`src/rtl/cu_setup_sequencer_pkg.sv`:
```
// Shared definitions for the CU setup sequencer.
// - One-hot state encodings (as plain constants and as the cu_setup_seq_state enum).
// - Width helpers for the outstanding counter and the per-channel word index.
package cu_setup_sequencer_pkg;

    localparam logic [9:0] ST_RESET       = 10'b00_0000_0001;
    localparam logic [9:0] ST_IDLE        = 10'b00_0000_0010;
    localparam logic [9:0] ST_REQ_START   = 10'b00_0000_0100;
    localparam logic [9:0] ST_REQ_BUSY    = 10'b00_0000_1000;
    localparam logic [9:0] ST_REQ_PAUSE   = 10'b00_0001_0000;
    localparam logic [9:0] ST_REQ_DONE    = 10'b00_0010_0000;
    localparam logic [9:0] ST_FLUSH_START = 10'b00_0100_0000;
    localparam logic [9:0] ST_FLUSH_BUSY  = 10'b00_1000_0000;
    localparam logic [9:0] ST_FLUSH_PAUSE = 10'b01_0000_0000;
    localparam logic [9:0] ST_FLUSH_DONE  = 10'b10_0000_0000;

    typedef enum logic [9:0] {
        StReset      = ST_RESET,
        StIdle       = ST_IDLE,
        StReqStart   = ST_REQ_START,
        StReqBusy    = ST_REQ_BUSY,
        StReqPause   = ST_REQ_PAUSE,
        StReqDone    = ST_REQ_DONE,
        StFlushStart = ST_FLUSH_START,
        StFlushBusy  = ST_FLUSH_BUSY,
        StFlushPause = ST_FLUSH_PAUSE,
        StFlushDone  = ST_FLUSH_DONE
    } cu_setup_seq_state;

    // Bits needed to hold 0..max_out inclusive.
    function automatic int unsigned cu_setup_cnt_width(input int unsigned max_out);
        return $clog2(max_out + 1);
    endfunction

    // Index width within a channel; at least one bit so ports stay legal.
    function automatic int unsigned cu_setup_idx_width(input int unsigned words_per_channel);
        return (words_per_channel > 1) ? $clog2(words_per_channel) : 1;
    endfunction

endpackage

```
`src/rtl/cu_setup_sequencer_if.sv`:
```
// Memory read channel between the setup sequencer (master) and memory (slave).
// - req_valid_out/req_ready_in/req_addr_out : read request handshake
// - resp_valid_in/resp_data_in              : in-order read response, always accepted
interface cu_setup_sequencer_if #(
    parameter int unsigned ADDR_WIDTH = 64,
    parameter int unsigned DATA_WIDTH = 32
) ();
    logic                  req_valid_out;
    logic                  req_ready_in;
    logic [ADDR_WIDTH-1:0] req_addr_out;
    logic                  resp_valid_in;
    logic [DATA_WIDTH-1:0] resp_data_in;

    modport master (
        output req_valid_out,
        output req_addr_out,
        input  req_ready_in,
        input  resp_valid_in,
        input  resp_data_in
    );

    modport slave (
        input  req_valid_out,
        input  req_addr_out,
        output req_ready_in,
        output resp_valid_in,
        output resp_data_in
    );
endinterface

```
`src/rtl/cu_setup_resp_router.sv`:
```
// Routes accepted read responses to the per-channel configuration ports.
// - clear        : accepted start; resets the response count and the error flag
// - resp_allowed : a response may be accepted (reads in flight, not idle/reset)
// - resp_valid/resp_data : raw response channel
// - resp_accept  : response consumed this cycle (feeds the outstanding counter)
// - cfg_valid/cfg_index/cfg_data : registered one-hot strobe, index and word
// - error        : sticky flag for responses that arrive when none is expected
module cu_setup_resp_router
    import cu_setup_sequencer_pkg::*;
#(
    parameter int unsigned DATA_WIDTH        = 32,
    parameter int unsigned NUM_CHANNELS      = 4,
    parameter int unsigned WORDS_PER_CHANNEL = 8,
    parameter int unsigned COUNT_WIDTH       = 16
) (
    input  logic                                                ap_clk,
    input  logic                                                ap_rst_n,
    input  logic                                                clear,
    input  logic                                                resp_allowed,
    input  logic                                                resp_valid,
    input  logic [DATA_WIDTH-1:0]                               resp_data,
    output logic                                                resp_accept,
    output logic [NUM_CHANNELS-1:0]                             cfg_valid,
    output logic [cu_setup_idx_width(WORDS_PER_CHANNEL)-1:0]    cfg_index,
    output logic [DATA_WIDTH-1:0]                               cfg_data,
    output logic                                                error
);
    localparam int unsigned IdxW     = cu_setup_idx_width(WORDS_PER_CHANNEL);
    localparam int unsigned IdxShift = $clog2(WORDS_PER_CHANNEL);
    localparam logic [COUNT_WIDTH-1:0] IdxMask = COUNT_WIDTH'(WORDS_PER_CHANNEL - 1);

    logic [COUNT_WIDTH-1:0]  resp_cnt_q;
    logic [COUNT_WIDTH-1:0]  chan;
    logic [NUM_CHANNELS-1:0] cfg_valid_d, cfg_valid_q;
    logic [IdxW-1:0]         cfg_index_q;
    logic [DATA_WIDTH-1:0]   cfg_data_q;
    logic                    error_q;

    assign resp_accept = resp_valid && resp_allowed;
    // WORDS_PER_CHANNEL is a power of two, so the divide is a shift.
    assign chan        = resp_cnt_q >> IdxShift;

    always_comb begin
        cfg_valid_d = '0;
        for (int unsigned c = 0; c < NUM_CHANNELS; c++) begin
            if (chan == COUNT_WIDTH'(c)) begin
                cfg_valid_d[c] = resp_accept;
            end
        end
    end

    always_ff @(posedge ap_clk or negedge ap_rst_n) begin
        if (!ap_rst_n) begin
            resp_cnt_q  <= '0;
            cfg_valid_q <= '0;
            cfg_index_q <= '0;
            cfg_data_q  <= '0;
            error_q     <= 1'b0;
        end else begin
            cfg_valid_q <= cfg_valid_d;
            if (resp_accept) begin
                cfg_index_q <= IdxW'(resp_cnt_q & IdxMask);
                cfg_data_q  <= resp_data;
            end
            if (clear) begin
                resp_cnt_q <= '0;
            end else if (resp_accept) begin
                resp_cnt_q <= resp_cnt_q + COUNT_WIDTH'(1);
            end
            // A stray response outranks the clear so it is never lost.
            if (resp_valid && !resp_allowed) begin
                error_q <= 1'b1;
            end else if (clear) begin
                error_q <= 1'b0;
            end
        end
    end

    assign cfg_valid = cfg_valid_q;
    assign cfg_index = cfg_index_q;
    assign cfg_data  = cfg_data_q;
    assign error     = error_q;

endmodule

```
`src/rtl/cu_setup_sequencer.sv`:
```
// CU setup sequencer: fetches a block of configuration words and distributes them
// across NUM_CHANNELS engine configuration ports, then drains in-flight reads.
// - ap_clk/ap_rst_n : clock, asynchronous active-low reset
// - start_in/pause_in : start pulse (honoured in IDLE only), host pause level
// - cfg_base_addr_in/cfg_num_words_in : block base and length, latched on start
// - mem : read request/response channel (master side)
// - cfg_valid_out/cfg_index_out/cfg_data_out : per-channel configuration writes
// - busy_out/done_out/error_out/state_out : status
module cu_setup_sequencer
    import cu_setup_sequencer_pkg::*;
#(
    parameter int unsigned ADDR_WIDTH        = 64,
    parameter int unsigned DATA_WIDTH        = 32,
    parameter int unsigned NUM_CHANNELS      = 4,
    parameter int unsigned WORDS_PER_CHANNEL = 8,
    parameter int unsigned MAX_OUTSTANDING   = 16,
    parameter int unsigned COUNT_WIDTH       = 16
) (
    input  logic                                             ap_clk,
    input  logic                                             ap_rst_n,
    input  logic                                             start_in,
    input  logic                                             pause_in,
    input  logic [ADDR_WIDTH-1:0]                            cfg_base_addr_in,
    input  logic [COUNT_WIDTH-1:0]                           cfg_num_words_in,
    cu_setup_sequencer_if.master                             mem,
    output logic [NUM_CHANNELS-1:0]                          cfg_valid_out,
    output logic [cu_setup_idx_width(WORDS_PER_CHANNEL)-1:0] cfg_index_out,
    output logic [DATA_WIDTH-1:0]                            cfg_data_out,
    output logic                                             busy_out,
    output logic                                             done_out,
    output logic                                             error_out,
    output logic [9:0]                                       state_out
);
    localparam int unsigned OutW = cu_setup_cnt_width(MAX_OUTSTANDING);
    localparam logic [COUNT_WIDTH-1:0] MaxWords = COUNT_WIDTH'(NUM_CHANNELS * WORDS_PER_CHANNEL);
    localparam logic [OutW-1:0]        MaxOut   = OutW'(MAX_OUTSTANDING);
    localparam logic [ADDR_WIDTH-1:0]  Stride   = ADDR_WIDTH'(DATA_WIDTH / 8);

    cu_setup_seq_state state_q, state_d;

    logic [ADDR_WIDTH-1:0]  addr_q, addr_d;
    logic [COUNT_WIDTH-1:0] num_words_q, num_words_d;
    logic [COUNT_WIDTH-1:0] issued_q, issued_d;
    logic [OutW-1:0]        out_q, out_d;
    logic                   req_valid_q, req_valid_d;
    logic                   start_ok, req_hs, resp_allowed, resp_accept;

    assign start_ok     = (state_q == StIdle) && start_in;
    assign req_hs       = req_valid_q && mem.req_ready_in;
    assign resp_allowed = (out_q != '0) && (state_q != StIdle) && (state_q != StReset);

    always_comb begin
        state_d = state_q;
        unique case (state_q)
            StReset:    state_d = StIdle;
            StIdle:     if (start_in) state_d = StReqStart;
            StReqStart: state_d = (num_words_q == '0) ? StReqDone : StReqBusy;
            StReqBusy: begin
                // A pending request must complete before pausing.
                if (req_hs && (issued_q + COUNT_WIDTH'(1) == num_words_q)) begin
                    state_d = StReqDone;
                end else if (pause_in && (!req_valid_q || req_hs)) begin
                    state_d = StReqPause;
                end
            end
            StReqPause:   if (!pause_in) state_d = StReqBusy;
            StReqDone:    state_d = StFlushStart;
            StFlushStart: state_d = StFlushBusy;
            StFlushBusy: begin
                if (out_q == '0) begin
                    state_d = StFlushDone;
                end else if (pause_in) begin
                    state_d = StFlushPause;
                end
            end
            StFlushPause: if (!pause_in) state_d = StFlushBusy;
            StFlushDone:  state_d = StIdle;
            default:      state_d = StIdle;
        endcase
    end

    always_comb begin
        addr_d      = addr_q;
        num_words_d = num_words_q;
        issued_d    = issued_q;
        out_d       = out_q;
        if (start_ok) begin
            addr_d      = cfg_base_addr_in;
            num_words_d = (cfg_num_words_in > MaxWords) ? MaxWords : cfg_num_words_in;
            issued_d    = '0;
            out_d       = '0;
        end else begin
            if (req_hs) begin
                issued_d = issued_q + COUNT_WIDTH'(1);
                addr_d   = addr_q + Stride;
            end
            unique case ({req_hs, resp_accept})
                2'b10:   out_d = out_q + OutW'(1);
                2'b01:   out_d = out_q - OutW'(1);
                default: out_d = out_q;
            endcase
        end

        // Raise against next-cycle counts so back-to-back requests never overshoot
        // the credit limit or the word count.
        req_valid_d = 1'b0;
        if ((state_q == StReqBusy) && req_valid_q && !mem.req_ready_in) begin
            req_valid_d = 1'b1;
        end else if ((state_d == StReqBusy) && !pause_in && (issued_d < num_words_d) &&
                     (out_d < MaxOut)) begin
            req_valid_d = 1'b1;
        end
    end

    always_ff @(posedge ap_clk or negedge ap_rst_n) begin
        if (!ap_rst_n) begin
            state_q     <= StReset;
            addr_q      <= '0;
            num_words_q <= '0;
            issued_q    <= '0;
            out_q       <= '0;
            req_valid_q <= 1'b0;
        end else begin
            state_q     <= state_d;
            addr_q      <= addr_d;
            num_words_q <= num_words_d;
            issued_q    <= issued_d;
            out_q       <= out_d;
            req_valid_q <= req_valid_d;
        end
    end

    cu_setup_resp_router #(
        .DATA_WIDTH        (DATA_WIDTH),
        .NUM_CHANNELS      (NUM_CHANNELS),
        .WORDS_PER_CHANNEL (WORDS_PER_CHANNEL),
        .COUNT_WIDTH       (COUNT_WIDTH)
    ) u_router (
        .ap_clk       (ap_clk),
        .ap_rst_n     (ap_rst_n),
        .clear        (start_ok),
        .resp_allowed (resp_allowed),
        .resp_valid   (mem.resp_valid_in),
        .resp_data    (mem.resp_data_in),
        .resp_accept  (resp_accept),
        .cfg_valid    (cfg_valid_out),
        .cfg_index    (cfg_index_out),
        .cfg_data     (cfg_data_out),
        .error        (error_out)
    );

    assign mem.req_valid_out = req_valid_q;
    assign mem.req_addr_out  = addr_q;
    assign state_out         = state_q;
    assign busy_out          = !((state_q == StReset) || (state_q == StIdle) ||
                                 (state_q == StFlushDone));
    assign done_out          = (state_q == StFlushDone);

endmodule

```
`src/flat_wrapper.sv`:
```
// flat-port wrapper written by rule: the top's interface ports become plain ports
module cu_setup_sequencer_flat import cu_setup_sequencer_pkg::*;
#(
    parameter int unsigned ADDR_WIDTH        = 64,
    parameter int unsigned DATA_WIDTH        = 32,
    parameter int unsigned NUM_CHANNELS      = 4,
    parameter int unsigned WORDS_PER_CHANNEL = 8,
    parameter int unsigned MAX_OUTSTANDING   = 16,
    parameter int unsigned COUNT_WIDTH       = 16
)
  (ap_clk, ap_rst_n, start_in, pause_in, cfg_base_addr_in, cfg_num_words_in, cfg_valid_out, cfg_index_out, cfg_data_out, busy_out, done_out, error_out, state_out, mem_req_valid_out, mem_req_addr_out, mem_req_ready_in, mem_resp_valid_in, mem_resp_data_in);
  cu_setup_sequencer_if #(.ADDR_WIDTH(ADDR_WIDTH), .DATA_WIDTH(DATA_WIDTH)) mem_i ();
  input  logic ap_clk;
  input  logic ap_rst_n;
  input  logic start_in;
  input  logic pause_in;
  input  logic [ADDR_WIDTH-1:0] cfg_base_addr_in;
  input  logic [COUNT_WIDTH-1:0] cfg_num_words_in;
  output logic [NUM_CHANNELS-1:0] cfg_valid_out;
  output logic [cu_setup_idx_width(WORDS_PER_CHANNEL)-1:0] cfg_index_out;
  output logic [DATA_WIDTH-1:0] cfg_data_out;
  output logic busy_out;
  output logic done_out;
  output logic error_out;
  output logic [9:0] state_out;
  output wire logic [$bits(mem_i.req_valid_out)-1:0] mem_req_valid_out;
  output wire logic [$bits(mem_i.req_addr_out)-1:0] mem_req_addr_out;
  input wire logic [$bits(mem_i.req_ready_in)-1:0] mem_req_ready_in;
  input wire logic [$bits(mem_i.resp_valid_in)-1:0] mem_resp_valid_in;
  input wire logic [$bits(mem_i.resp_data_in)-1:0] mem_resp_data_in;
  assign mem_req_valid_out = mem_i.req_valid_out;
  assign mem_req_addr_out = mem_i.req_addr_out;
  assign mem_i.req_ready_in = mem_req_ready_in;
  assign mem_i.resp_valid_in = mem_resp_valid_in;
  assign mem_i.resp_data_in = mem_resp_data_in;
  cu_setup_sequencer #(.ADDR_WIDTH(ADDR_WIDTH), .DATA_WIDTH(DATA_WIDTH), .NUM_CHANNELS(NUM_CHANNELS), .WORDS_PER_CHANNEL(WORDS_PER_CHANNEL), .MAX_OUTSTANDING(MAX_OUTSTANDING), .COUNT_WIDTH(COUNT_WIDTH)) u_core (.ap_clk(ap_clk), .ap_rst_n(ap_rst_n), .start_in(start_in), .pause_in(pause_in), .cfg_base_addr_in(cfg_base_addr_in), .cfg_num_words_in(cfg_num_words_in), .mem(mem_i), .cfg_valid_out(cfg_valid_out), .cfg_index_out(cfg_index_out), .cfg_data_out(cfg_data_out), .busy_out(busy_out), .done_out(done_out), .error_out(error_out), .state_out(state_out));
endmodule
```
`config.mk`:
```
export PLATFORM = asap7
export DESIGN_NAME = cu_setup_sequencer_flat
export DESIGN_NICKNAME = d
export VERILOG_FILES = /design/src/rtl/cu_setup_sequencer_pkg.sv /design/src/rtl/cu_setup_sequencer_if.sv /design/src/rtl/cu_setup_resp_router.sv /design/src/rtl/cu_setup_sequencer.sv /design/src/flat_wrapper.sv
export SDC_FILE = /design/constraint.sdc
export NUM_CORES = 1
export LEC_CHECK = 0
export ABC_AREA = 1
export BUFFER_PORTS_ARGS = -buffer_cell BUFx2_ASAP7_75t_R
export CORE_MARGIN = 0.5
export CORE_UTILIZATION = 30
export CORNER = BC
export CTS_CLUSTER_DIAMETER = 40
export DETAILED_ROUTE_END_ITERATION = 8
export PLACE_DENSITY = 0.6
export SYNTH_ARGS = -nofsm -noshare
export SYNTH_HDL_FRONTEND = slang
export SYNTH_SLANG_ARGS = --single-unit
```
`constraint.sdc`:
```
# times in ps, capacitances in fF
create_clock -name ap_clk -period 420 [get_ports ap_clk]
set_input_delay 21 -clock ap_clk [delete_from_list [all_inputs] [get_ports ap_clk]]
set_output_delay 21 -clock ap_clk [all_outputs]
set_load 1 [all_outputs]
```
== Word-level counts from Yosys, hierarchy flattened ==
Index checks and enable logic that the tools add are counted.
Word-level totals
  register bits after elaboration: 168
  output and inout bits: 117
Cells by class
  add/sub/neg operators: 5
  order comparisons: 3
  eq/ne operators: 19
  multiplexer cells: 27
  reduce and logical (&&, ||, !) cells: 28
Operators with widths (count)
  64-bit two-way mux: 2
  16-bit two-way mux: 6
  10-bit case mux with 8 select lines: 1
  10-bit two-way mux: 7
  64-bit by 3-bit adder with 64-bit output (second input constant): 1
  16-bit by 1-bit adder with 16-bit output (second input constant): 2
  16-bit logical NOT: 2
  13-bit by 2-bit equality test with 1-bit output (second input constant): 2
  10-bit by 4-bit equality test with 1-bit output (second input constant): 2
  16-bit equality test: 1
  16-bit by 6-bit > comparator with 1-bit output (second input constant): 1
  16-bit less-than comparator: 1
  13-bit by 1-bit equality test with 1-bit output (second input constant): 1
  1-bit logical AND: 13
  10-bit by 1-bit equality test with 1-bit output (second input constant): 1
  10-bit equality test (second input constant): 1
  10-bit by 2-bit equality test with 1-bit output (second input constant): 1
  10-bit by 3-bit equality test with 1-bit output (second input constant): 1
  10-bit by 5-bit equality test with 1-bit output (second input constant): 1
  10-bit by 6-bit equality test with 1-bit output (second input constant): 1
  10-bit by 7-bit equality test with 1-bit output (second input constant): 1
  10-bit by 8-bit equality test with 1-bit output (second input constant): 1
  10-bit by 9-bit equality test with 1-bit output (second input constant): 1
  10-bit by 1-bit != test with 1-bit output (second input constant): 1
  other kinds (15): 30

== Longest topological paths before layout ==
Gate-level depths: netlist (run 1).
  word-level depth: 12
  depth in mapped cells: 19
  gate-level depth less buffers: 19

== Modules after synthesis ==
From an unflattened synthesis (run 1), not the netlist that was laid out.
Unflattened totals
  cell total of the unflattened synthesis: 1177
  area, all modules: 158.062 um^2
By module, submodules not included
  cu_setup_sequencer: instances 1, cells each 894, area each 118.229 um^2, sequential area each 42.457 um^2
  cu_setup_resp_router: instances 1, cells each 283, area each 39.833 um^2, sequential area each 21.228 um^2

== Worst setup path after synthesis (run 1) ==
No wires, ideal clock.
  kind: register -> register
  from: reg u_core.state_q[8], in the netlist u_core.state_out[8]
  to: reg u_core.req_valid_q, in the netlist u_core.mem.req_valid_out
  library setup time: 15.1 ps
  arrival: 308.0 ps
  path slack: 96.9 ps
  cell stages (with the launch flop): 20
  period minus slack after synthesis: 323.1 ps
  cells stage by stage: DFFASRHQNx1 > NAND2x2 > INVx2 > NAND2x1 > OAI21x1 > NOR2x1 > AND2x2 > INVx1 > FAx1 > INVx1 > NOR2x1 > NAND2x1 > AOI21x1 > INVx1 > NAND2x1 > AOI21x1 > NAND3x1 > NOR2x1 > NAND3x1 > OAI21x1
Between the ends
  word-level cells in the longest chain between the ends: 11
  elaborated cells on any way between the ends: 38
RTL lines
  start, declared: RTL line cu_setup_sequencer.sv:39  | cu_setup_seq_state state_q, state_d;
  start signal, assigned: RTL line cu_setup_sequencer.sv:117  | state_q <= StReset;
  start signal, assigned: RTL line cu_setup_sequencer.sv:124  | state_q <= state_d;
  10-bit by 2-bit != test with 1-bit output: RTL line cu_setup_sequencer.sv:50  | assign resp_allowed = (out_q != '0) && (state_q != StIdle) && (state_q != StReset);
  1-bit logical AND (2 in series): RTL line cu_setup_sequencer.sv:50
  1-bit logical AND: RTL line cu_setup_resp_router.sv:39  | assign resp_accept = resp_valid && resp_allowed;
  2-bit by 1-bit equality test with 1-bit output or 2-bit equality test (tied branches): RTL line cu_setup_sequencer.sv:97  | unique case ({req_hs, resp_accept})
  5-bit case mux with 2 select lines: RTL line cu_setup_sequencer.sv:97
  5-bit two-way mux: RTL line cu_setup_sequencer.sv:87  | if (start_ok) begin
  5-bit less-than comparator: RTL line cu_setup_sequencer.sv:110  | (out_d < MaxOut)) begin
  1-bit logical AND: RTL line cu_setup_sequencer.sv:109  | end else if ((state_d == StReqBusy) && !pause_in && (issued_d < num_words_d) &&
  1-bit two-way mux: RTL line cu_setup_sequencer.sv:109
  1-bit two-way mux *: RTL line cu_setup_sequencer.sv:107  | if ((state_q == StReqBusy) && req_valid_q && !mem.req_ready_in) begin
  named net u_core.req_valid_d: RTL line cu_setup_sequencer.sv:45  | logic req_valid_q, req_valid_d;
  end signal, assigned: RTL line cu_setup_sequencer.sv:129  | req_valid_q <= req_valid_d;
  end, declared: RTL line cu_setup_sequencer.sv:45
The timed path passes the listed nets; every way through them passes the cells marked *.
A chain may end at the register's enable or synchronous reset.

== Worst setup path in the final report (run 1) ==
Same ends and word-level chain as after synthesis.

==> flow_summary.yaml, run 1 <==
run_status:
  status: "complete, no violations"
timing:
  hold_viol: 0
  period_minus_slack_ps: 343.5
  fin_skew_ps: 5.273
  worst_pin_slew_ps: 228.4
  drv_slew: 0
  rsz0062_at_grt: "no"
  finalSetupViolCount: 0
  finalSetupTns_ps: 0
  relSlewSlack_pct: 28.62
  max_clock_freq_ghz: 2.911
  fin_crit_sh_pct: 81.78
final_layout:
  diodes: 0
  fillers: 2544
  drive_above_1_share_pct: 38.16
  final_common_cell: "BUFx2"
  nets: 1970
  area_delta_synth_final_pct: 35.48
  final_cell_area_um2: 212.8
  final_cell_mix: "519 x BUFx2, 210 x INVx1, 168 x DFFASRHQNx1, 168 x TIEHIx1, 129 x NOR2x1"
  utilization_pct: 41.08
global_route:
  grt_pass1_vias: 12650
  gr-total-overflow: 0
  grt.total_usage_pct: 8.719
  grt_pass1_wl_um: 6306
  grt_max_degree: 76
pwr:
  vdd_drop_max_mv: 3.561
  p_leak_nw: 109.1
  power.density_mw_per_mm2: 11010
detailed_routing:
  wl_m2_um: 1532
  drc: 0
  routedWlPerCell_um: 1.992
  via_per_inst: 6.573
  drt_iter0_markers: 290
  routed.top_layer: "M5"
  dr.pass1.iters: 4
  totalWireLength_um: 4046
  m3WireLength_um: 1994
  drtAntennaViolNets: 0
  wl_m4_um: 404
  routed-via-count: 13350
clocking:
  h-tree-depth: 4
  ctsLongestPathBuffers: 2
  clock-sinks: 168
  clk_latency_ps: 61
  cts-root-buf: "BUFx8"
  cts_made_buffers: 17
  path_clk_slew_ps: 11
  cts_tree: "done"
placed_design:
  dp_hpwl_um: 2988
  gp_congestion: 0.5622
  placed_cell_area_um2: 184.4
  numPortBuffers: 234
min_path:
  holdPathEnd: "u_core.mem.req_addr_out[13]$_DFFE_PN0P_"
  hold_depth: 4
  min_from: "cfg_base_addr_in[13]"
  hold_class: "input pin to register"
worst_setup_path:
  cp_max_fo: 6
  r2r_end: "u_core.mem.req_valid_out$_DFF_PN0_"
  r2r_start: "u_core.state_out[8]$_DFF_PN0_"
  worstSetupStartpoint: "u_core.state_out[8]$_DFF_PN0_"
  r2r_slack_ps: 77
  cp-end-kind: "register"
  critPathLaunchType: "register"
  cp_data_arrival_time_ps: 396
  worstSetupPathType: "register to register"
  reg2reg_depth: 19
  required_ps: 473
yosys:
  synth_flop_cell: "DFFASRHQNx1"
  async_reset_ff_share_pct: 100.0
  yosysSeqAreaShare_pct: 40.54
  syn-instance-count: 1170
  avgSynthCellArea_um2: 0.1343
  synth_area_um2: 157.1
  synth_cell_types: 51
  synth-seq-cells: 168
  synth-warning-count: 1
floorplanning:
  io_pins: 235
  fp.coreArea_um2: 518.1
  placementRows: 84
  start_util_pct: 30.32
  die_h_um: 23.88
  die_w_um: 23.88
  die-area_um2: 570.4
job:
  cap_violations: 0
stage by stage:
step | setup WS, ps | std cells | power (mW) | hold slack (ps)
after global placement | 81.98 | 1713 | 1.450 | 34.59
final | 76.53 | 2031 | 2.342 | 3.520
after CTS | 68.98 | 2030 | 2.349 | 0.05475
after detailed placement | 75.97 | 1713 | 1.457 | 34.85
after global routing | 60.71 | 2031 | 2.420 | 0.9633
after floorplan | 96.90 | 1337 | 1.233 | -4.792
power breakdown:
part	switching, mW	internal, mW
logic	0.398	0.446
clock network	0.272	0.484
registers	0.104	0.639
worst max path at each step:
stage | slack [ps] | cells after the start | to
3_5_place_dp | 76 | 15 | u_core.mem.req_valid_out$_DFF_PN0_
5_1_grt | 61 | 15 | u_core.mem.req_valid_out$_DFF_PN0_
2_1_floorplan | 97 | 19 | u_core.mem.req_valid_out$_DFF_PN0_
3_3_place_gp | 82 | 15 | u_core.mem.req_valid_out$_DFF_PN0_
4_1_cts | 69 | 15 | u_core.mem.req_valid_out$_DFF_PN0_
6_report | 77 | 19 | u_core.mem.req_valid_out$_DFF_PN0_
metal layers:
metal  vias to the layer above  GRT usage, %
M1                        5051             -
M2                        7334         20.12
M3                         817         17.98
M4                         148         2.100
M5                           0         2.242
M6                           0             0
M7                           -             0
synthesized netlist by cell type, types with 2 or more instances:
| library cell | n | area share, % |
|---|---|---|
| OR3x1 | 2 | 0.11 |
| AOI21x1 | 36 | 2.7 |
| AND3x1 | 34 | 1.9 |
| INVx1 | 210 | 5.8 |
| AO21x1 | 99 | 5.5 |
| INVx2 | 4 | 0.15 |
| NOR2x1 | 130 | 7.2 |
| AND5x1 | 16 | 1.2 |
| OR2x2 | 7 | 0.39 |
| OR5x1 | 6 | 0.45 |
| BUFx12f | 2 | 0.33 |
| OAI22x1 | 7 | 0.65 |
| NOR2x2 | 9 | 0.84 |
| BUFx3 | 7 | 0.39 |
| NOR3x1 | 7 | 0.71 |
| FAx1 | 2 | 0.26 |
| AND2x2 | 27 | 1.5 |
| AND4x1 | 21 | 1.4 |
| NAND3x1 | 20 | 2.0 |
| OR4x1 | 11 | 0.71 |
| XOR2x2 | 32 | 3.3 |
| AO221x1 | 6 | 0.56 |
| AO32x1 | 31 | 2.3 |
| OA21x2 | 27 | 1.8 |
| AO22x1 | 8 | 0.67 |
| XNOR2x2 | 7 | 0.71 |
| XOR2x1 | 2 | 0.22 |
| AND2x4 | 2 | 0.19 |
| OAI21x1 | 49 | 3.6 |
| NAND2x2 | 14 | 1.3 |
| DFFASRHQNx1 | 168 | 41 |
| AND3x4 | 2 | 0.26 |
| OA211x2 | 3 | 0.22 |
| XNOR2x1 | 2 | 0.22 |
| BUFx2 | 31 | 1.4 |
| AOI22x1 | 20 | 1.9 |
| NAND2x1 | 94 | 5.2 |
| AOI211x1 | 2 | 0.22 |
final cells by class:
class	instances	area [um^2]	area share (%)
multi-input cells	743	80.25	37.71
tie cells	169	7.392	3.473
clock buffers	25	6.998	3.288
inverters	216	9.579	4.501
flip-flops and latches	168	63.69	29.92
repair buffers	535	39.41	18.52
well taps	168	4.899	2.302
clock inverters	7	0.6124	0.2877
timing repair:
item	CTS	global route
setup endpoints to repair	0	0
setup buffers	0	0
resized for setup	0	0
hold buffers	285	1
hold endpoints to repair	142	1
worst max-delay path: stages (launching register included):
cell         delay [ps]
DFFASRHQNx1          53
NAND2x2              22
INVx2                14
NAND2x1              23
OAI21x1              15
NOR2x2               15
AND2x2               21
INVx1                15
FAx1                 25
INVx1                19
NOR2x1               13
NAND2x1               9
AOI21x1              12
INVx1                 9
NAND2x1              11
AOI21x1              12
NAND3x1              12
NOR2x1               13
NAND3x1              11
OAI21x1               8
state kept, by name, indices dropped and copies added (netlist names):
name,count
u_core.issued_q,16
u_core.mem.req_addr_out,64
u_core.mem.req_valid_out,1
u_core.num_words_q,16
u_core.out_q,5
u_core.state_out,10
u_core.u_router.cfg_data,32
u_core.u_router.cfg_index,3
u_core.u_router.cfg_valid,4
u_core.u_router.error,1
u_core.u_router.resp_cnt_q,16
kinds of logic after synthesis:
| logic type | synth area share (%) |
|---|---|
| AND/OR/NAND/NOR | 25.93 |
| AO/OA/AOI/OAI | 20.35 |
| buffers and inverters | 8.353 |
| flip-flops | 40.54 |
| XOR/XNOR | 4.427 |
| adder cells (fa/ha/maj) | 0.3434 |
| other | 0.05569 |
Power figures use the tool's default switching activity.
==> run 2, diff against run 1 <==
--- a/config.mk
+++ b/config.mk
@@ -12,7 +12,7 @@
 export CORNER = BC
 export CTS_CLUSTER_DIAMETER = 40
 export DETAILED_ROUTE_END_ITERATION = 8
-export PLACE_DENSITY = 0.6
+export PLACE_DENSITY = 0.62
 export SYNTH_ARGS = -nofsm -noshare
 export SYNTH_HDL_FRONTEND = slang
 export SYNTH_SLANG_ARGS = --single-unit
==> constraint.sdc (replaced) <==
# times in ps, capacitances in fF
create_clock -name ap_clk -period 280 [get_ports ap_clk]
set_input_delay 14 -clock ap_clk [delete_from_list [all_inputs] [get_ports ap_clk]]
set_output_delay 14 -clock ap_clk [all_outputs]
set_load 1 [all_outputs]
==> run 2 against run 1 <==
The flow now finishes with violations (negative setup slack). Clock skew is 9.7 ps higher. Design area is 8.9% higher. Sequential power is 48% higher. Count of clock-buffer cells in the layout is 7 lower. Critical endpoint unchanged.
==> flow_summary.yaml, run 2 (same netlist as run 1, synthesis figures left out) <==
run_status:
  status: "finished with violations"
  violations: "negative setup slack"
detailed_routing:
  via_per_inst: 6.445
  drt_iter0_markers: 276
  drtAntennaViolNets: 0
  drc: 0
  routed-via-count: 14300
  dr.pass1.iters: 4
  totalWireLength_um: 4416
  routedWlPerCell_um: 1.991
final_layout:
  nets: 2158
  diodes: 0
  largest_register_ffs: 64
  area_delta_synth_final_pct: 47.59
  final_common_cell: "BUFx2"
  drive_above_1_share_pct: 44.98
  final_cell_area_um2: 231.8
  stdcell_count: 2218
  final_cell_mix: "604 x BUFx2, 208 x INVx1, 168 x DFFASRHQNx1, 168 x TIEHIx1, 122 x NOR2x1"
placed_design:
  dp.cells: 1805
  placed_cell_area_um2: 193.9
  gp_congestion: 0.5782
  numPortBuffers: 234
  dp_hpwl_um: 3154
pwr:
  pwr-share-comb_pct: 38.9
  power.internal_mw: 2.312
  pwr-share-clk_pct: 30.3
  p_leak_nw: 127.3
  power.density_mw_per_mm2: 15420
  vdd_drop_max_mv: 5.469
  power_mw: 3.574
  sequentialPowerShare_pct: 30.8
  p_sw_mw: 1.262
  switching_share_pct: 35.31
timing:
  hold_viol: 0
  fin_crit_sh_pct: 101.8
  worst_pin_slew_ps: 196.3
  relSlewSlack_pct: 38.64
  period_minus_slack_ps: 284.9
  max_clock_freq_ghz: 3.510
  finalSetupViolCount: 5
  drv_slew: 0
  worst_slack_ps: -4.937
  hold_ws_ps: 2.756
  rsz0062_at_grt: "yes"
  fin_skew_ps: 15.02
worst_setup_path:
  worstSetupPathType: "register to register"
  cp_max_fo: 3
  r2r_slack_ps: -5
  reg2reg_depth: 15
  cp-end-kind: "register"
  r2r_start: "u_core.issued_q[5]$_DFF_PN0_"
  required_ps: 323
  critPathLaunchType: "register"
  cp_data_arrival_time_ps: 328
  r2r_end: "u_core.mem.req_valid_out$_DFF_PN0_"
clocking:
  cts-root-buf: "BUFx8"
  cts_tree: "done"
  path_clk_slew_ps: 11
  clk_latency_ps: 70
  h-tree-depth: 4
  ctsLongestPathBuffers: 2
  clock-sinks: 168
  cts_made_buffers: 17
floorplanning:
  die_h_um: 23.88
  start_util_pct: 30.32
  placementRows: 84
  io_pins: 235
  die-area_um2: 570.4
  fp.coreArea_um2: 518.1
  die_w_um: 23.88
global_route:
  gr-total-overflow: 0
  grt_pass1_wl_um: 6851
  grt_max_degree: 75
  grt_pass1_vias: 13390
  grt.total_usage_pct: 9.580
job:
  cap_violations: 0
min_path:
  hold_depth: 5
  min_from: "cfg_base_addr_in[34]"
  holdPathEnd: "u_core.mem.req_addr_out[34]$_DFFE_PN0P_"
  hold_class: "input pin to register"
[run 2: worst max-delay path by stage]
stage	start	endpoint	slack, ps	cells past startpoint
2_1_floorplan	u_core.state_out[4]$_DFF_PN0_	u_core.mem.req_valid_out$_DFF_PN0_	-25	19
3_3_place_gp	u_core.state_out[7]$_DFF_PN0_	u_core.mem.req_valid_out$_DFF_PN0_	-0.1	19
3_5_place_dp	u_core.state_out[7]$_DFF_PN0_	u_core.mem.req_valid_out$_DFF_PN0_	-3	15
4_1_cts	u_core.state_out[5]$_DFF_PN0_	u_core.mem.req_valid_out$_DFF_PN0_	-4	15
5_1_grt	u_core.state_out[5]$_DFF_PN0_	u_core.mem.req_valid_out$_DFF_PN0_	-18	19
6_report	u_core.issued_q[5]$_DFF_PN0_	u_core.mem.req_valid_out$_DFF_PN0_	-5	15
[run 2: metal layers]
layer | GRT usage [%] | share of wire [%] | wire, um
M7 | 0 | 0 | 0
M4 | 2.917 | 11 | 472
M3 | 19.95 | 51 | 2236
M2 | 21.40 | 36 | 1597
M5 | 2.342 | 2.5 | 110
M6 | 0 | 0 | 0
[run 2: cell type report]
class                   count  area [um^2]
clock buffers              18        5.540
clock inverters            13        3.601
fillers                  2369        286.2
inverters                 216        9.637
multi-input cells         743        81.90
flip-flops and latches    168        63.69
well taps                 168        4.899
tie cells                 169        7.392
repair buffers            723        55.19
[run 2: per-stage QoR]
stage / setup slack [ps] / util [%] / setup TNS [ps]
2_1_floorplan: -25.41 / - / -136.6
5_1_grt: -17.85 / 44.75 / -100.9
4_1_cts: -3.792 / 44.38 / -5.416
3_5_place_dp: -3.343 / 37.43 / -5.605
6_report: -4.937 / 44.75 / -11.93
3_3_place_gp: -0.1143 / 37.43 / -0.1143
[run 2: worst max-delay path, cell delays in order, from the launching register on]
cell and delay, ps:
DFFASRHQNx1 50, NOR2x1 16, INVx1 14, NOR2x2 14, NAND2x2 14, NOR2x2 13, NAND2x2 11, XOR2x2 26
NOR2x2 10, NOR2x2 9, XOR2x1 20, NAND2x1 15, NOR3x1 14, NAND2x1 13, AOI21x1 9, OAI21x1 10
[run 2: power by group through the flow]
stage / Sequential, mW / Clock, mW / Combinational, mW
global placement: 1.11 / 0 / 1.13
global route: 1.11 / 1.13 / 1.45
CTS: 1.10 / 1.09 / 1.37
floorplan: 1.11 / 0 / 0.745
finish: 1.10 / 1.08 / 1.39
detailed placement: 1.11 / 0 / 1.13
[run 2: timing repair]
| action | 4_1_cts | 5_1_grt |
|---|---|---|
| gates resized for setup | 10 | 6 |
| setup endpoints to repair | 12 | 27 |
| hold endpoints to repair | 276 | 12 |
| pin swaps | 17 | 14 |
| setup buffers | 3 | 8 |
| hold buffers | 360 | 12 |
==> run 3, diff against run 2 <==
--- a/config.mk
+++ b/config.mk
@@ -12,6 +12,7 @@
 export CORNER = BC
 export CTS_CLUSTER_DIAMETER = 40
 export DETAILED_ROUTE_END_ITERATION = 8
+export GPL_TIMING_DRIVEN = 0
 export PLACE_DENSITY = 0.62
 export SYNTH_ARGS = -nofsm -noshare
 export SYNTH_HDL_FRONTEND = slang
==> constraint.sdc (replaced) <==
# times in ps, capacitances in fF
create_clock -name ap_clk -period 230 [get_ports ap_clk]
set_input_delay 11.5 -clock ap_clk [delete_from_list [all_inputs] [get_ports ap_clk]]
set_output_delay 11.5 -clock ap_clk [all_outputs]
set_load 1 [all_outputs]
==> run 3 against run 2 <==
The run still ends with negative setup slack unresolved. Power up 25%. Hold slack worse by 1.6 ps. Via count up 5.4%. Sequential cell count unchanged. Largest cell class unchanged.
==> flow_summary.yaml, run 3 (same netlist as run 1, synthesis figures left out) <==
run_status:
  status: "finished with violations"
  violations: "negative setup slack"
worst_setup_path:
  required_ps: 275
  cp_data_arrival_time_ps: 347
  critPathBufInv: 2
  crit_family: "simple AND/OR/NAND/NOR gates"
  critPathLaunchType: "register"
  critPathMostFrequentCell: "NAND2x1"
  reg2reg_depth: 15
  worst_path_largest_cell_delay_ps: 44
  cp_max_fo: 6
  cp-end-kind: "register"
  worstSetupPathType: "register to register"
  crit_cells: 15
  cp_slowest_cell: "DFFASRHQNx1"
  path_cells: "NAND2x1 > NOR2x2 > INVx3 > NOR3x2 > NAND2x2 > NAND2x2 > INVx3 > NAND2x1 > OA21x2 > XOR2x2 > NAND2x1 > NOR3x1 > NAND2x1 > AOI21x1 > OAI21x1"
timing:
  rsz0062_at_grt: "yes"
  drv_slew: 0
  hold_ws_ps: 1.121
  hold_viol: 0
  worst_slack_ps: -72.59
  fin_skew_ps: 6.478
  period_minus_slack_ps: 302.6
  worst_pin_slew_ps: 138.0
  relSlewSlack_pct: 56.87
  finalSetupViolCount: 132
  fin_crit_sh_pct: 131.6
  max_clock_freq_ghz: 3.305
final_layout:
  final_common_cell: "BUFx2"
  area_delta_synth_final_pct: 56.81
  final_cell_area_um2: 246.3
  largest_register_ffs: 64
  drive_above_1_share_pct: 48.92
  seqCellArea_um2: 63.69
  utilization_pct: 47.55
  nets: 2235
  fillers: 2360
  final_cell_mix: "632 x BUFx2, 199 x INVx1, 168 x DFFASRHQNx1, 168 x TIEHIx1, 107 x NOR2x1"
  diodes: 0
  multi_input_area_um2: 84.91
pwr:
  vdd_drop_max_mv: 7.667
  power.density_mw_per_mm2: 18090
  power_mw: 4.455
  p_leak_nw: 145.4
global_route:
  grt_max_degree: 71
  grt.total_usage_pct: 10.22
  gr-total-overflow: 0
  grt_pass1_vias: 13940
  grt_pass1_wl_um: 7224
detailed_routing:
  drtAntennaViolNets: 0
  totalWireLength_um: 4868
  routedWlPerCell_um: 2.120
  routed-via-count: 15070
  dr.pass1.iters: 4
  drc: 0
  via_per_inst: 6.564
  drt_iter0_markers: 263
placed_design:
  gp_congestion: 0.5771
  dp_slack_ps: -114.2
  dp_hpwl_um: 3162
  numPortBuffers: 233
  placed_cell_area_um2: 188.7
floorplanning:
  io_pins: 235
  die_w_um: 23.88
  start_util_pct: 30.32
  fp.coreArea_um2: 518.1
  placementRows: 84
  die_h_um: 23.88
  die-area_um2: 570.4
min_path:
  hold_depth: 5
  hold_class: "input pin to register"
clocking:
  clk_latency_ps: 65
  clock-sinks: 168
  cts-root-buf: "BUFx8"
  h-tree-depth: 4
  cts_tree: "done"
  ctsLongestPathBuffers: 2
  cts_made_buffers: 17
  path_clk_slew_ps: 11
job:
  cap_violations: 0
run 3: cell count changes in the layout (fill, tap and decap cells not counted), sizes merged:
cell,before,now
INV,219,226
BUF,741,821
CKINVDC,10,1
run 3: final cells by class:
cell class | count | share of cell area (%)
multi-input combinational | 743 | 34.47
sequential | 168 | 25.85
timing repair buffer | 766 | 25.74
inverter | 216 | 3.995
tie | 169 | 3.001
clock buffer | 21 | 2.468
tap | 168 | 1.989
buffer | 34 | 1.977
clock inverter | 11 | 0.5031
run 3: final timing paths:
| kind | startpoint | end | slack, ps |
|---|---|---|---|
| max in group asynchronous | ap_rst_n | u_core.u_router.cfg_data[27]$_DFFE_PN0P_ | 146 |
| hold / removal | cfg_base_addr_in[42] | u_core.mem.req_addr_out[42]$_DFFE_PN0P_ | 1 |
| min in group asynchronous | ap_rst_n | u_core.state_out[6]$_DFF_PN0_ | 12 |
| hold reg to reg | u_core.u_router.error$_DFFE_PN0P_ | u_core.u_router.error$_DFFE_PN0P_ | 48 |
| setup / recovery | u_core.state_out[7]$_DFF_PN0_ | u_core.mem.req_valid_out$_DFF_PN0_ | -73 |
| setup reg to reg | u_core.state_out[7]$_DFF_PN0_ | u_core.mem.req_valid_out$_DFF_PN0_ | -73 |
run 3: repair_timing:
| action | in CTS | in global routing |
|---|---|---|
| endpoints found under the setup margin | 150 | 132 |
| hold endpoints to repair | 148 | 12 |
| cloned | 5 | 8 |
| hold buffers | 374 | 12 |
| gates resized for setup | 115 | 111 |
| setup buffers | 88 | 54 |
| pin swaps | 59 | 60 |
run 3: worst min-delay path, cell delays in order:
cell,delay [ps]
BUFx2,10
BUFx2,12
BUFx2,12
AO32x1,17
AO21x1,13
run 3: per-stage QoR:
stage / setup TNS (ps) / std cells
finish: -4119 / 2296
floorplan: -2704 / 1337
detailed placement: -6200 / 1740
global route: -5291 / 2296
CTS: -3097 / 2239
global placement: -7709 / 1738
run 3: layer usage:
metal / vias to the layer above / GRT usage [%] / wire [um]
M4: 164 / 3.198 / 570
M1: 5573 / - / -
M6: 0 / 0 / 0
M2: 8205 / 22.60 / 1682
M5: 2 / 2.484 / 126
M3: 1127 / 21.41 / 2490
M7: - / 0 / 0
run 3: power by group:
part	leakage [nW]	switching [mW]	internal (mW)
Combinational	120	0.830	0.944
Sequential	18.3	0.200	1.17
Clock	6.88	0.525	0.790
